**src/rtl/seven_seg_pkg.sv**
```systemverilog
// Shared constants and helpers for the seven-segment scan driver:
// blank-segment pattern, hex-to-segment decode and digit-index sizing.
package seven_seg_pkg;

  // All segments dark (active low).
  localparam logic [6:0] SEG_OFF = 7'h7F;

  // Active-low hex decode, bit order {g,f,e,d,c,b,a}.
  function automatic logic [6:0] hex_to_seg(input logic [3:0] hex);
    logic [6:0] seg;
    case (hex)
      4'h0:    seg = 7'h40;
      4'h1:    seg = 7'h79;
      4'h2:    seg = 7'h24;
      4'h3:    seg = 7'h30;
      4'h4:    seg = 7'h19;
      4'h5:    seg = 7'h12;
      4'h6:    seg = 7'h02;
      4'h7:    seg = 7'h78;
      4'h8:    seg = 7'h00;
      4'h9:    seg = 7'h10;
      4'hA:    seg = 7'h08;
      4'hB:    seg = 7'h03;
      4'hC:    seg = 7'h46;
      4'hD:    seg = 7'h21;
      4'hE:    seg = 7'h06;
      default: seg = 7'h0E;
    endcase
    return seg;
  endfunction

  // Width of the digit index; a single-digit display still needs one bit.
  function automatic int idx_width(input int num_digits);
    return (num_digits <= 1) ? 1 : $clog2(num_digits);
  endfunction

endpackage

```
**src/rtl/seven_seg_refresh_timer.sv**
```systemverilog
// Refresh timer: per-digit clock divider plus digit index counter.
// Flags the anti-ghosting guard window, the first cycle of each digit slot
// and the frame boundary (the cycle on which the index wraps back to 0).
module seven_seg_refresh_timer
  import seven_seg_pkg::*;
#(
  parameter int NUM_DIGITS = 4,
  parameter int CLK_DIV    = 50000,
  parameter int GUARD_CYC  = 1
) (
  input  logic                             clk,
  input  logic                             reset,
  output logic [idx_width(NUM_DIGITS)-1:0] index,
  output logic                             guard,
  output logic                             digit_first,
  output logic                             frame_boundary
);

  localparam int             IW        = idx_width(NUM_DIGITS);
  localparam int             CW        = $clog2(CLK_DIV);
  localparam logic [CW-1:0]  CNT_LAST  = CW'(CLK_DIV - 1);
  localparam logic [CW-1:0]  GUARD_END = CW'(GUARD_CYC);
  localparam logic [IW-1:0]  IDX_LAST  = IW'(NUM_DIGITS - 1);

  logic [CW-1:0] count;
  logic          wrap;

  assign wrap           = (count == CNT_LAST);
  assign frame_boundary = wrap && (index == IDX_LAST);
  assign guard          = (count < GUARD_END);
  assign digit_first    = (count == '0);

  // Divider counts 0..CLK_DIV-1; each wrap advances the digit index.
  // NOTE: sequential state uses non-blocking assignments so every register
  // samples the pre-edge values of its neighbours.
  always_ff @(posedge clk) begin
    if (reset) begin
      count <= '0;
      index <= '0;
    end else if (wrap) begin
      count <= '0;
      index <= (index == IDX_LAST) ? '0 : index + 1'b1;
    end else begin
      count <= count + 1'b1;
    end
  end

endmodule

```
**src/rtl/seven_seg_scan_driver.sv**
```systemverilog
// Time-multiplexed common-anode 7-segment driver. Loads land in a shadow
// register and are copied to the displayed (active) register only at a
// frame boundary, so a new value never appears mid-scan. All display
// outputs are registered, one cycle behind the refresh timer.
// Optional feature: define SEVEN_SEG_LZB_EN for leading-zero blanking.
module seven_seg_scan_driver
  import seven_seg_pkg::*;
#(
  parameter int NUM_DIGITS = 4,
  parameter int CLK_DIV    = 50000,
  parameter int GUARD_CYC  = 1
) (
  input  logic                    clk,
  input  logic                    reset,
  input  logic                    load,
  input  logic [4*NUM_DIGITS-1:0] value_in,
  input  logic [NUM_DIGITS-1:0]   blank_in,
  output logic [6:0]              seg_n,
  output logic [NUM_DIGITS-1:0]   an_n,
  output logic                    frame_start,
  output logic                    pending
);

  localparam int IW = idx_width(NUM_DIGITS);

  logic [IW-1:0]           index;
  logic                    guard;
  logic                    digit_first;
  logic                    frame_boundary;

  logic [4*NUM_DIGITS-1:0] value_sh, value_act;
  logic [NUM_DIGITS-1:0]   blank_sh, blank_act;
  logic [NUM_DIGITS-1:0]   blank_next;
  logic [NUM_DIGITS-1:0]   an_lit;
  logic [3:0]              nibble;
  logic                    digit_blank;

  seven_seg_refresh_timer #(
    .NUM_DIGITS (NUM_DIGITS),
    .CLK_DIV    (CLK_DIV),
    .GUARD_CYC  (GUARD_CYC)
  ) u_timer (
    .clk            (clk),
    .reset          (reset),
    .index          (index),
    .guard          (guard),
    .digit_first    (digit_first),
    .frame_boundary (frame_boundary)
  );

`ifdef SEVEN_SEG_LZB_EN
  logic [NUM_DIGITS-1:0] lz_mask;
  logic                  seen_nonzero;

  // Leading-zero mask: every digit above the top nonzero nibble; digit 0 never.
  // NOTE: every variable gets a default before the loop so no latch is inferred.
  always_comb begin
    lz_mask      = '0;
    seen_nonzero = 1'b0;
    for (int i = NUM_DIGITS - 1; i >= 1; i--) begin
      if (value_sh[i*4 +: 4] != 4'h0) seen_nonzero = 1'b1;
      lz_mask[i] = ~seen_nonzero;
    end
  end

  assign blank_next = blank_sh | lz_mask;
`else
  assign blank_next = blank_sh;
`endif

  // Shadow/active handover: loads fill the shadow, the boundary publishes it.
  // A load coincident with the boundary stays in the shadow for next frame.
  always_ff @(posedge clk) begin
    if (reset) begin
      value_sh  <= '0;
      value_act <= '0;
      blank_sh  <= '1;
      blank_act <= '1;
      pending   <= 1'b0;
    end else begin
      if (frame_boundary && pending) begin
        value_act <= value_sh;
        blank_act <= blank_next;
      end
      if (load) begin
        value_sh <= value_in;
        blank_sh <= blank_in;
      end
      pending <= load || (pending && !frame_boundary);
    end
  end

  // Select the current digit's nibble, blank bit and one-hot-low anode.
  always_comb begin
    nibble      = 4'h0;
    digit_blank = 1'b1;
    an_lit      = '1;
    for (int i = 0; i < NUM_DIGITS; i++) begin
      if (index == IW'(i)) begin
        nibble      = value_act[i*4 +: 4];
        digit_blank = blank_act[i];
        an_lit[i]   = 1'b0;
      end
    end
  end

  // Registered display outputs; dark during the guard window or when blanked.
  always_ff @(posedge clk) begin
    if (reset) begin
      seg_n       <= SEG_OFF;
      an_n        <= '1;
      frame_start <= 1'b0;
    end else begin
      frame_start <= digit_first && (index == '0);
      if (guard || digit_blank) begin
        seg_n <= SEG_OFF;
        an_n  <= '1;
      end else begin
        seg_n <= hex_to_seg(nibble);
        an_n  <= an_lit;
      end
    end
  end

endmodule

```
**config.mk**
```make
export PLATFORM = ihp-sg13g2
export DESIGN_NAME = seven_seg_scan_driver
export DESIGN_NICKNAME = d
export VERILOG_FILES = /design/src/rtl/seven_seg_pkg.sv /design/src/rtl/seven_seg_refresh_timer.sv /design/src/rtl/seven_seg_scan_driver.sv
export SDC_FILE = /design/constraint.sdc
export NUM_CORES = 1
export LEC_CHECK = 0
export CAP_MARGIN = 10
export CORE_ASPECT_RATIO = 1.1
export CORE_MARGIN = 20
export CORE_UTILIZATION = 45
export CTS_BUF_LIST = sg13g2_buf_4 sg13g2_buf_8 sg13g2_buf_16
export DETAILED_ROUTE_END_ITERATION = 10
export DONT_BUFFER_PORTS = 1
export GPL_TIMING_DRIVEN = 0
export SYNTH_ARGS = -nofsm -noshare
export SYNTH_HDL_FRONTEND = slang
export SYNTH_HIERARCHICAL = 1
export SYNTH_SLANG_ARGS = --single-unit
```
**constraint.sdc**
```tcl
create_clock -name clk -period 2.7 [get_ports clk]
set_input_delay 0.675 -clock clk [delete_from_list [all_inputs] [get_ports clk]]
set_output_delay 0.675 -clock clk [all_outputs]
set_load 0.02 [all_outputs]
```
Yosys cells after proc, flatten, opt, wreduce, memory -nomap -nowiden
Memories as Yosys holds them, arrays and structs flattened. A register that Yosys moved wholly into a read port is not among the register bits. Index checks and enable logic that the tools add are counted.

Order comparisons: 1. Reduce and logical (&&, ||, !) cells: 11. Muxes and demuxes: 13. Equal/unequal tests: 4. Add/sub/neg operators: 2.

Operator list (count): adder 16 x 1 -> 16 bit, second input constant (1); equality test 16 bit, second input constant (1); zero test 16 bit (1); < comparator 16 x 1 -> 1 bit, second input constant (1); 2-to-1 mux 4 bit (4); 2-to-1 mux 1 bit (8); equality test 2 bit, second input constant (2); logical AND 1 bit (4); OR reduction 2 bit (2); adder 2 x 1 -> 2 bit, second input constant (1); equality test 2 x 1 -> 1 bit, second input constant (1); zero test 2 bit (1); logical OR 1 bit (2); 2-to-1 mux 2 bit (1); zero test 1 bit (1).

Memory bits (read-only): 112. Input port bits: 23. Logic and storage cells: 41. Register bits after elaboration: 64. Memories: 1. Output and inout port bits: 13.

Memory list: (no name shown) (depth 16, bits a word 7, rd ports 1, clocked after memory_dff 1, write ports 0, RTL line seven_seg_pkg.sv:11) `case (hex)`.

Depth between registers and ports, before layout
Gate-level depths: netlist (run 1).

Word-level depth: 7. Depth in mapped cells: 9. Depth with buffers taken out: 8.

By module
The synthesis (run 1) kept the hierarchy.

By module, submodules not included: seven_seg_scan_driver (area each 4470.6 um2, instances 1, cells an instance 242); seven_seg_refresh_timer (area each 1774.5 um2, instances 1, cells an instance 101).

Least setup slack after synthesis (run 1)
Ideal clock, no wire load.

Path type: flip-flop to flip-flop. Start: register u_timer.count[0]. End: register value_act[0]. Clock period less this slack: 1.494 ns. Path slack: 1.206 ns. Stages on the path, launching flop included: 9. Data required time: 2.574 ns. Data arrival time: 1.368 ns. Cells stage by stage: dfrbpq_1 > and4_1 > nand3_1 > nor3_1 > and2_1 > buf_1 > buf_1 > nand2_1 > a21oi_1.

Cells in the longest elaborated chain, start to end: 3.

RTL lines: start: declaration (RTL line seven_seg_refresh_timer.sv:25) `logic [CW-1:0] count;`; start signal: assignment (RTL line seven_seg_refresh_timer.sv:44) `count <= count + 1'b1;`; equality test 16 bit (RTL line seven_seg_refresh_timer.sv:28) `assign wrap = (count == CNT_LAST);`; logical AND 1 bit (RTL line seven_seg_refresh_timer.sv:29) `assign frame_boundary = wrap && (index == IDX_LAST);`; net frame_boundary (RTL line seven_seg_scan_driver.sv:29) `logic frame_boundary;`; logical AND 1 bit (RTL line seven_seg_scan_driver.sv:81) `if (frame_boundary && pending) begin`; end signal: assignment (RTL line seven_seg_scan_driver.sv:82) `value_act <= value_sh;`; end: declaration (RTL line seven_seg_scan_driver.sv:31) `logic [4*NUM_DIGITS-1:0] value_sh, value_act;`.

The timed path passes the listed nets, and every way through them passes these cells. A chain may end at the register's enable or synchronous reset.

Worst setup path after layout (run 1)
Start: register u_timer.count[0]. End: register value_act[13].

The elaborated chain is that of the path after synthesis.

==> results of run 1 <==
-- power by group --
group,switching [W],internal (W),total [W]
Sequential,0.0000114,0.00141,0.00142
Clock,0.000364,0.000915,0.00128
Combinational,0.0000380,0.0000229,0.0000609
Total,0.000413,0.00235,0.00276
-- flip-flops by register name (all words and copies together) (netlist names) --
| name | flops |
|---|---|
| pending | 1 |
| seg_n | 7 |
| u_timer/index | 2 |
| u_timer/count | 16 |
| frame_start | 1 |
| blank_act | 4 |
| blank_next | 4 |
| value_act | 16 |
| an_n | 4 |
| value_sh | 16 |
-- cells in the final DEF, fill, tap and decap left out, drive strengths merged --
cell / instances
a21o: 1
a21oi: 38
a22oi: 2
and2: 5
and3: 1
and4: 2
buf: 54
dfrbpq: 71
inv: 17
mux2: 10
mux4: 4
nand2: 61
nand2b: 17
nand3: 15
nand3b: 4
nand4: 8
nor2: 24
nor2b: 3
nor3: 8
nor4: 9
o21ai: 5
or2: 10
tiehi: 71
xnor2: 10
xor2: 5
-- worst max-delay path, delay by kind of cell (launching register included) --
family | cells | cell delay (ps)
flops | 1 | 260
compound gates | 1 | 70
buf+inv | 4 | 610
simple gates | 5 | 860
-- cell type report --
class	count	area, um2	share of cell area
multi-input combinational	242	2480	0.323
tie	71	515	0.0673
clock buffer	17	740	0.0967
sequential	71	3480	0.454
timing repair buffer	17	123	0.0161
inverter	8	43.5	0.00569
clock inverter	9	49.0	0.00640
buffer	20	232	0.0303
-- layer usage --
layer   vias up  share of wire  global-route usage
Metal2     1058           0.52               0.142
Metal3       14           0.47              0.0949
Metal1     1368              -                   -
Metal4        0         0.0073                   0
Metal5        -              0                   0
-- cell families (layout without fill, tap and decap cells) --
| group | after synthesis | in the layout | share of synthesized area |
|---|---|---|---|
| other | 2 | 71 | 0.00232 |
| xor gates and xnor gates | 15 | 15 | 0.0349 |
| AOI/OAI and AO/OA | 46 | 46 | 0.0691 |
| muxes | 14 | 14 | 0.0535 |
| DFF | 71 | 71 | 0.557 |
| and+or+nand+nor | 167 | 167 | 0.239 |
| buffers and inverters | 28 | 71 | 0.0442 |
-- through the flow --
step | utilization | total power [W] | hold WS [ps] | instance area (um2)
floorplan | - | 0.00148 | 273 | 6750
global placement | 0.515 | 0.00149 | 281 | 6750
detailed placement | 0.524 | 0.00149 | 285 | 6870
CTS | 0.584 | 0.00278 | 249 | 7660
global route | 0.584 | 0.00284 | 226 | 7660
finish | 0.584 | 0.00276 | 267 | 7660
-- final timing paths --
check	from	endpoint	slack (ps)	depth (start not counted)
max	u_timer/count[0]	value_act[13]	790	10
min	reset	u_timer/count[3]	270	1
max reg2reg	u_timer/count[0]	value_act[13]	790	10
min reg2reg	value_sh[15]	value_act[15]	290	2
==> results.md, run 1 <==
Run status:
- The run finished, with violations left.
- The final reports fail on max-fanout violations.

Routing:
- Dividing the detail-routed wire length by the instance count gives 21.2 um.
- The Metal4 wirelength from detailed routing is 70 um.
- Detailed routing inserted a total of 2,440 vias.
- The count of nets left with antenna violations once routing finished came out at 0.
- Summed over all layers, the routed wires come to 9.64 mm.
- The routed design uses 4.52 mm of Metal3 wire.
- Dividing the detail-routed via count by the number of cells gives 5.36.
- The wire length on Metal2 is 5.05 mm.
- The DRC marker count from the first detailed-route iteration is 76.
- The count of unresolved DRC violations after routing is 0.
- The count of TritonRoute iterations in the first routing pass is 4.

Synth:
- In the synthesized netlist, the number of instances is 343.
- The synthesized flop and latch total is 71.
- The area of the mapped netlist is 0.00625 mm2.
- The share of synthesized area occupied by flip-flops and latches is 0.557.
- The number of warnings reported in the yosys synthesis log is 4.
- The average instance area after synthesis is 18.2 um2.
- The dominant synthesized flop cell is dfrbpq_1.
- By instance count, the leading cell after synthesis is dfrbpq_1.
- Of the post-synthesis cell area, the dominant cell type holds 0.557.
- By count the netlist is led by 71 x dfrbpq_1, 60 x nand2_1, 37 x a21oi_1.
- The count of cell types in the netlist is 37.
- The largest area contributor in the synthesized netlist is dfrbpq_1.
- By area the synthesized netlist is led by dfrbpq_1 56%, nand2_1 7.0%, a21oi_1 5.4%, mux2_1 2.9%, nand2b_1 2.5%.

Power:
- Across the VDD grid, the largest voltage drop is 9760 uV.
- The power density over the cells is 360 mW/mm2.
- The analysis attributes to cell leakage a power of 383 nW.

Critical path:
- The worst setup path is captured at a flop.
- The class of the most critical setup path is reg2reg.
- Of all nets on the critical path, the largest fanout is 8.
- The required time reported for the critical path endpoint is 3040 ps.
- Walking the worst path, the cells encountered are and4_1 -> nand3_1 -> nor3_1 -> and2_1 -> buf_1 -> buf_1 -> buf_1 -> buf_1 -> nand2_1 -> a21oi_1.
- The cell with the biggest individual delay on the critical path is dfrbpq_1.
- The critical path's largest stage delay is 260 ps.
- The cell that appears most often on the critical path is buf_1.
- Data arrives at the worst endpoint at 2250 ps.
- The element type at the critical path start is a flop.

Clocking:
- The cell sitting at the root of the clock tree is a buf_4.
- The clock net in this run drives a total of 71 sinks.
- Post-CTS timing repair inserted 0 buffers for setup.
- Buffers inserted to repair hold after CTS numbered 0.
- The register clock-pin slew on the reported worst setup and hold paths is 40 ps.
- CTS built an H-tree with a depth of 4.
- The worst-skew pair later-pin latency is 460 ps.
- The maximum clock insertion buffer count is 2.
- The post-cts repair resize count is 0.
- The number of buffers created by CTS is 17.
- TritonCTS built the clock tree.

Global routing:
- The total routing resource utilization after global routing is 0.0578.
- The number of antenna violations at the first check in global routing is 0.
- Global routing finished with a remaining overflow of 0.
- The first-pass GRT wire length is 15.9 mm.
- Entering global routing, the biggest net connects 17 pins.
- The via count of the first global-routing pass is 2,663.

Floorplan:
- The total core area is 0.0131 mm2.
- The die area is 0.0249 mm2.
- The initial utilization of the core area, before any placement, comes to 0.477.
- The floorplan step set the die width to 152 um.
- The floorplan row count is 31.
- For this design the top-level I/O count stands at 36.
- The die height is 164 um.
- The number of tap cells added at floorplan is 0.

STA:
- The timing-limited maximum frequency is 523 MHz.
- The worst pin sits at a relative slew slack of 0.867.
- The total negative slack for setup checks is 0 ps.
- In the post-route analysis, the smallest setup slack over all paths is 788 ps.
- The number of failing setup endpoints in the final timing report is 0.
- The number of max-fanout violations in the final report came to 1.
- For the pin with the worst max-slew slack, the measured transition is 333 ps.
- Dividing the final minimum period by the clock period gives 0.708.
- The setup skew after layout is 13.2 ps.
- After layout, the minimum clock period comes to 1910 ps.
- The max-slew violation count came to 0.
- The number of hold violations in the final report is 0.
- Setup repair after global routing left no endpoint under its margin.

Cells and area:
- The count of placed standard cells in the final layout, fillers left out is 455.
- The layout has 688 filler cells.
- The antenna diode count is 0.
- The ratio of cells with drive above 1 in the final layout is 0.0923.
- The net count of the finished layout is 471.
- The relative area change from synthesis to final layout is 22.6%.

Min path:
- The tightest min-delay check is of the in2reg type.

Place:
- The placer congestion estimate is 0.524.
- The number of placed instances with taps included is 429.
- The minimum setup slack after placement is 760 ps.
- The quantity of I/O buffers inserted on ports is 0.
- The post-DP HPWL is 7.36 mm.

Flow run:
- The count of max-cap constraint violations is 0.
Note: power is estimated with default switching activity, not from simulation.
==> run 2: changes to the inputs <==
- clock period: 2.7 -> 1.8 ns (I/O delays scaled with it)
==> results.md, run 2 (synthesis gave the netlist of run 1 again) <==
Critical path:
- The endpoint of the lowest-slack register-to-register path is value_act[13].
- The critical path's largest stage delay is 230 ps (-30 ps).
- By startpoint and endpoint, the worst setup path is classified as reg2reg.
- The cell count of the worst reg-to-reg path is 9 (-1).
- The gate family responsible for the most delay along the worst path is simple AND/OR/NAND/NOR gates.
- The setup slack on the worst flop-to-flop path is 210 ps (-570 ps).
- The cell with the biggest individual delay on the critical path is dfrbpq_2.
- The required time reported for the critical path endpoint is 2130 ps (-910 ps).
- The largest fanout on the critical path is 8 (unchanged).
- The worst register-to-register path begins at u_timer/count[0].
- The data arrival time of the critical path was 1920 ps (-330 ps).
- The cell seen most often among critical-path stages is buf_4.
- The sum of buffers and inverters on the critical path is 3 (-1).
- The element type at the critical path start is a flop.
- The worst setup path is captured at a flop.
- The signal on the critical path passes through and4_2 -> nand3_1 -> nor3_2 -> and2_1 -> buf_4 -> buf_1 -> buf_4 -> nand2_1 -> a21oi_1.

Routing:
- The routed via count is 2,481 (+1.7%).
- The final wirelength is 9.67 mm (+0.39%).
- The count of unresolved DRC violations after routing is 0 (unchanged).
- The DRC marker count from the first detailed-route iteration is 74 (-2.6%).
- The count of TritonRoute iterations in the first routing pass is 4 (unchanged).
- The remaining antenna violation count after routing was 0 (unchanged).
- The average detailed-routed wire length per instance came to 21.2 um (about the same).
- The via density per instance is 5.43 (+1.2%).

Power:
- The worst IR drop on VDD came to 14,600 uV (+50%).
- The post-route total power is 0.00414 W (+50%).
- The reported leakage power is 381 nW (-0.55%).
- The power density over the cells is 537 mW/mm2 (+49%).

Clocking:
- The maximum clock insertion buffer count is 2 (unchanged).
- The worst-skew pair later-pin latency is 460 ps (about the same).
- The number of clock sinks seen by CTS is 71 (unchanged).
- The count of hold-fix buffers inserted at cts is 0 (unchanged).
- The number of buffers created by CTS was 17 (unchanged).
- TritonCTS built the clock tree.
- The count of H-tree levels built during CTS was 4 (unchanged).
- The register clock-pin slew on the reported worst setup and hold paths came to 30 ps (about the same).
- The CTS root buffer is buf_4.

Global routing:
- The pin count of the biggest net entering global routing is 17 (unchanged).
- The first-pass GRT wire length is 15.9 mm (about the same).
- The number of antenna violations at the first check in global routing was 0 (unchanged).
- The global-route Metal2 utilization is 0.142 (+0.000376).
- The total routing resource utilization after global routing is 0.0578 (about the same).
- The via count of the first global-routing pass is 2,657 (-0.23%).
- The routing usage on Metal4 is 0 (unchanged).
- The global-route Metal3 utilization is 0.0948 (-0.000139).
- The busiest metal layer after global routing is Metal2.
- The residual overflow from global routing is 0 (unchanged).

STA:
- The actual transition at the worst max-transition pin was 330 ps (-2.95 ps).
- The ratio of final minimum period to clock period is 0.881 (+0.173).
- The worst slew margin relative to its limit was 0.868 (+0.00118).
- The number of hold violations in the final report is 0 (unchanged).
- The max-slew violation count is 0 (unchanged).
- The number of max-fanout violations in the final report came to 1 (unchanged).
- The number of failing setup endpoints in the final timing report is 0 (unchanged).
- The final period demand of the worst path is 1590 ps (-326 ps).
- The setup skew after layout is 11.4 ps (-1.78 ps).
- Setup repair after global routing left no endpoint under its margin.
- The total negative slack for setup checks came to 0 ps (unchanged).
- The timing-limited maximum frequency is 631 MHz (+21%).

Cells and area:
- The net count reported at finish was 473 (+0.42%).
- The library cell used most frequently in the layout, excluding fill and tap cells, is tiehi.
- From synthesis to final layout, the design area changed by 23.3%.
- The ratio of cells with drive above 1 in the final layout was 0.105 (+0.0127).
- The count of fill cells added during filler insertion is 686 (-0.29%).
- The largest registers in the layout are u_timer/count (16), value_act (16), value_sh (16).
- The antenna diode count is 0 (unchanged).
- In the layout the commonest cells are 71 x tiehi, 69 x dfrbpq_1, 60 x nand2_1.

Min path:
- The number of instances on the worst hold path is 1 (unchanged).
- The worst hold path begins at reset.
- The tightest min-delay check is of the in2reg type.
- The terminating pin of the worst hold path is u_timer/count[3].

Floorplan:
- The initial core utilization is 0.477 (unchanged).
- The number of tap cells added at floorplan is 0 (unchanged).
- The die area is 0.0249 mm2 (unchanged).
- The floorplan row count came to 31 (unchanged).
- The total core area is 0.0131 mm2 (unchanged).
- The number of top-level pins is 36 (unchanged).
- The die height is 164 um (unchanged).
- The die outline width is 152 um (unchanged).

Place:
- The placer congestion estimate is 0.524 (unchanged).
- The quantity of I/O buffers inserted on ports is 0 (unchanged).
- The post-DP HPWL is 7.36 mm (unchanged).

Flow run:
- The count of max-cap constraint violations was 0 (unchanged).

Run status:
- The checks that failed: max-fanout violations.
- The run finished, with violations left.
## run 2: cell types whose count changed in the layout (fill, tap and decap cells not counted), sizes merged
| cell | previous run | this run |
|---|---|---|
| buf | 54 | 56 |
## run 2: power breakdown
| part | internal, W | switching, W | total, W |
|---|---|---|---|
| clock network | 0.00137 | 0.000544 | 0.00192 |
| registers | 0.00211 | 0.0000173 | 0.00213 |
| logic | 0.0000344 | 0.0000570 | 0.0000914 |
| total | 0.00352 | 0.000618 | 0.00414 |
## run 2: cell type report
cell class | instances | area (um2) | share of cell area
Sequential cell | 71 | 3480 | 0.452
Tie cell | 71 | 515 | 0.0669
Multi-Input combinational cell | 242 | 2490 | 0.323
Buffer | 19 | 225 | 0.0292
Clock buffer | 17 | 740 | 0.0961
Clock inverter | 9 | 49.0 | 0.00636
Timing Repair Buffer | 20 | 160 | 0.0207
Inverter | 8 | 43.5 | 0.00566
## run 2: how the worst max path moves through the flow
stage | start | end | slack (ps) | cells after the start
6_report | u_timer/count[0] | value_act[13] | 210 | 9
2_1_floorplan | u_timer/count[0] | value_act[0] | 310 | 8
3_5_place_dp | u_timer/count[0] | value_act[13] | -140 | 10
4_1_cts | u_timer/count[0] | value_act[1] | 40 | 10
3_3_place_gp | u_timer/count[0] | value_act[13] | -0.8 | 8
5_1_grt | u_timer/count[0] | value_act[0] | 40 | 9
## run 2: metrics by stage
step	cell area [um2]	hold WS (ps)	worst slack [ps]	utilization	std cells
floorplan	6750	273	306	-	412
global placement	6750	281	-0.814	0.515	412
detailed placement	6870	285	-140	0.524	429
CTS	7670	23.8	36.1	0.585	455
global route	7700	1.33	40.8	0.588	457
finish	7700	43.5	214	0.588	457
## run 2: repair_timing
action,in CTS,in global routing
resized for setup,4,4
hold endpoints to repair,0,0
setup buffers,0,3
pin swaps,0,2
endpoints found under the setup margin,8,9
## run 2: per-layer routing
| metal | up-vias | wire length, um |
|---|---|---|
| Metal5 | - | 36 |
| Metal4 | 3 | 115 |
| Metal3 | 25 | 4490 |
| Metal2 | 1080 | 5030 |
| Metal1 | 1373 | - |
==> run 3: changes to the inputs <==
- CORE_UTILIZATION: 45 -> 40
==> results.md, run 3 (synthesis gave the netlist of run 1 again) <==
Run status:
- The flow ran to the end, but the final reports show violations.
- The checks that failed: max-fanout violations.

Place:
- The quantity of I/O buffers inserted on ports came to 0 (unchanged).
- The minimum setup slack after placement is -193 ps (-52.8 ps).
- The post-DP HPWL is 7.87 mm (+7.0%).
- The instance area after placement was 0.00687 mm2 (unchanged).
- The placer congestion estimate came to 0.502 (-4.3%).

Min path:
- The number of instances on the worst hold path is 1 (unchanged).
- The terminating pin of the worst hold path is u_timer/index[0].
- The critical hold path startpoint is reset.
- The type of the tightest min-delay check is in2reg.

Power:
- The post-route total power is 0.00414 W (about the same).
- The worst IR drop on VDD is 6030 uV (-59%).
- The power density over the cells is 535 mW/mm2 (-0.44%).
- The reported leakage power was 481 nW (+26%).

Routing:
- The Metal3 wire length is 4.59 mm (+2.3%).
- The count of unresolved DRC violations after routing is 0 (unchanged).
- The routed via count is 2,505 (+0.97%).
- The final wirelength is 10.3 mm (+7.0%).
- The Metal4 wirelength from detailed routing is 54 um (-53%).
- The count of TritonRoute iterations in the first routing pass was 4 (unchanged).
- The via density per instance is 5.46 (+0.53%).
- The DRC marker count from the first detailed-route iteration was 84 (+14%).
- The remaining antenna violation count after routing is 0 (unchanged).
- The wire length on Metal2 is 5.70 mm (+13%).
- The average detailed-routed wire length per instance is 22.5 um (+6.5%).

STA:
- The worst slew margin relative to its limit came to 0.868 (about the same).
- The max-slew violation count is 0 (unchanged).
- The hold slack is 57.0 ps (+13.5 ps).
- The final worst-path setup slack is 175 ps (-38.9 ps).
- Setup repair after global routing left no endpoint under its margin.
- The final period demand of the worst path is 1620 ps (+38.9 ps).
- The actual transition at the worst max-transition pin is 331 ps (+0.666 ps).
- The number of hold violations in the final report is 0 (unchanged).
- The ratio of final minimum period to clock period is 0.903 (+0.0216).
- The number of failing setup endpoints in the final timing report was 0 (unchanged).
- The number of max-fanout violations in the final report came to 1 (unchanged).
- The setup skew after layout is 21.0 ps (+9.58 ps).
- The timing-limited maximum frequency is 615 MHz (-2.4%).

Critical path:
- The setup slack on the worst flop-to-flop path came to 180 ps (-40 ps).
- For this design, the slowest cell found on the critical path is and4_2.
- The endpoint identified for the worst register-to-register timing path is value_act[0].
- The class of the most critical setup path is reg2reg.
- Grouping stages by cell kind, the critical path spends the most delay in simple AND/OR/NAND/NOR gates.
- The sum of buffers and inverters on the critical path came to 4 (+1).
- The kind of capture point of the worst setup path is a flop.
- The most critical setup path has its startpoint at u_timer/count[0].
- STA classifies the critical path startpoint as a flop.
- The required time reported for the critical path endpoint is 2110 ps (-20 ps).
- The largest fanout on the critical path came to 8 (unchanged).
- The cell count of the worst reg-to-reg path was 10 (+1).
- The critical path's largest stage delay is 240 ps (about the same).
- The signal on the critical path passes through and4_2 -> nand3_1 -> nor3_2 -> and2_1 -> buf_1 -> buf_4 -> buf_1 -> buf_4 -> nand2_1 -> a21oi_1.
- The data arrival time of the critical path is 1940 ps (+20 ps).
- The startpoint identified for the worst register-to-register timing path is u_timer/count[0].

Cells and area:
- In the final layout, the registers with the most flip-flops are u_timer/count (16), value_act (16), value_sh (16).
- The leading cell type in the layout, fill and taps excluded is tiehi.
- The ratio of cells with drive above 1 in the final layout is 0.107 (+0.00172).
- The area of all placed cells without fillers came to 0.00773 mm2 (+0.40%).
- The antenna diode count came to 0 (unchanged).
- The count of fill cells added during filler insertion is 849 (+24%).
- The total area of sequential cells is 0.00348 mm2 (unchanged).
- The net count reported at finish came to 475 (+0.42%).
- The relative area change from synthesis to final layout is 23.8%.
- The footprint of the multi-input gates came to 0.00249 mm2 (+0.29%).
- The library cells used most frequently in the layout, excluding fill and tap cells, are 71 x tiehi, 69 x dfrbpq_1, 60 x nand2_1.

Floorplan:
- The die height was 171 um (+4.6%).
- The total core area is 0.0148 mm2 (+13%).
- The initial core utilization is 0.422 (-0.0543).
- The die area is 0.0272 mm2 (+9.3%).
- The die outline width is 159 um (+4.5%).
- The floorplan row count is 33 (+6.5%).
- The number of top-level pins was 36 (unchanged).
- The number of tap cells added at floorplan came to 0 (unchanged).

Clocking:
- The CTS root buffer is buf_4.
- The number of clock sinks seen by CTS came to 71 (unchanged).
- The count of H-tree levels built during CTS is 4 (unchanged).
- The TritonCTS clock tree is built.
- The number of buffers created by CTS is 17 (unchanged).
- The maximum clock insertion buffer count is 2 (unchanged).
- The worst-skew pair later-pin latency is 460 ps (about the same).
- The register clock-pin slew on the reported worst setup and hold paths is 30 ps (about the same).

Global routing:
- The global routing stage identified its most utilized layer as Metal2.
- The first-pass GRT wire length is 16.6 mm (+4.6%).
- The global-route Metal3 utilization is 0.0854 (-0.00932).
- The global-route Metal2 utilization came to 0.139 (-0.00307).
- The routing usage on Metal4 is 0 (unchanged).
- The pin count of the biggest net entering global routing is 17 (unchanged).
- The via count of the first global-routing pass is 2,661 (+0.15%).
- The residual overflow from global routing is 0 (unchanged).
- The number of antenna violations at the first check in global routing is 0 (unchanged).
- The total routing resource utilization after global routing was 0.0544 (-0.00340).

Flow run:
- The count of max-cap constraint violations is 0 (unchanged).
==> run 3: how the worst max path moves through the flow <==
| stage | end | slack (ps) | cells after the start |
|---|---|---|---|
| floorplan | value_act[0] | 310 | 8 |
| CTS | value_act[2] | 20 | 10 |
| global route | value_act[0] | 20 | 10 |
| detailed placement | value_act[2] | -190 | 10 |
| finish | value_act[0] | 180 | 10 |
| global placement | value_act[13] | -20 | 8 |
==> run 3: what timing repair did <==
action,in CTS,in global routing
resized for setup,4,5
endpoints found under the setup margin,8,8
setup buffers,1,2
pin swaps,1,2
hold endpoints to repair,0,1
hold buffers,0,1
==> run 3: power breakdown <==
part	switching [W]	total [W]	internal [W]
combinational	0.0000587	0.0000943	0.0000355
clock	0.000539	0.00191	0.00137
sequential	0.0000178	0.00213	0.00211
total	0.000615	0.00414	0.00352
==> run 3: final cells by class <==
cell class | count | area share
Buffer | 20 | 0.0300
Clock inverter | 9 | 0.00634
Timing Repair Buffer | 21 | 0.0228
Inverter | 8 | 0.00563
Sequential cell | 71 | 0.450
Multi-Input combinational cell | 242 | 0.322
Clock buffer | 17 | 0.0958
Tie cell | 71 | 0.0667
==> run 3: worst reg2reg max path, stage delays in order (launching register included) <==
cell and delay (ps):
dfrbpq_2 230, and4_2 240, nand3_1 130, nor3_2 110
and2_1 130, buf_1 120, buf_4 140, buf_1 120
buf_4 140, nand2_1 60, a21oi_1 70
==> run 3: metal layers <==
| layer | vias up | part of all wire |
|---|---|---|
| Metal1 | 1376 | - |
| Metal4 | 0 | 0.0052 |
| Metal5 | - | 0 |
| Metal2 | 1112 | 0.55 |
| Metal3 | 17 | 0.44 |
==> run 3: per-stage QoR <==
stage,std cells,util,setup TNS [ps]
5_1_grt,459,0.523,0
6_report,459,0.523,0
3_5_place_dp,429,0.464,-1330
2_1_floorplan,412,-,0
3_3_place_gp,412,0.456,-18.9
4_1_cts,456,0.519,0
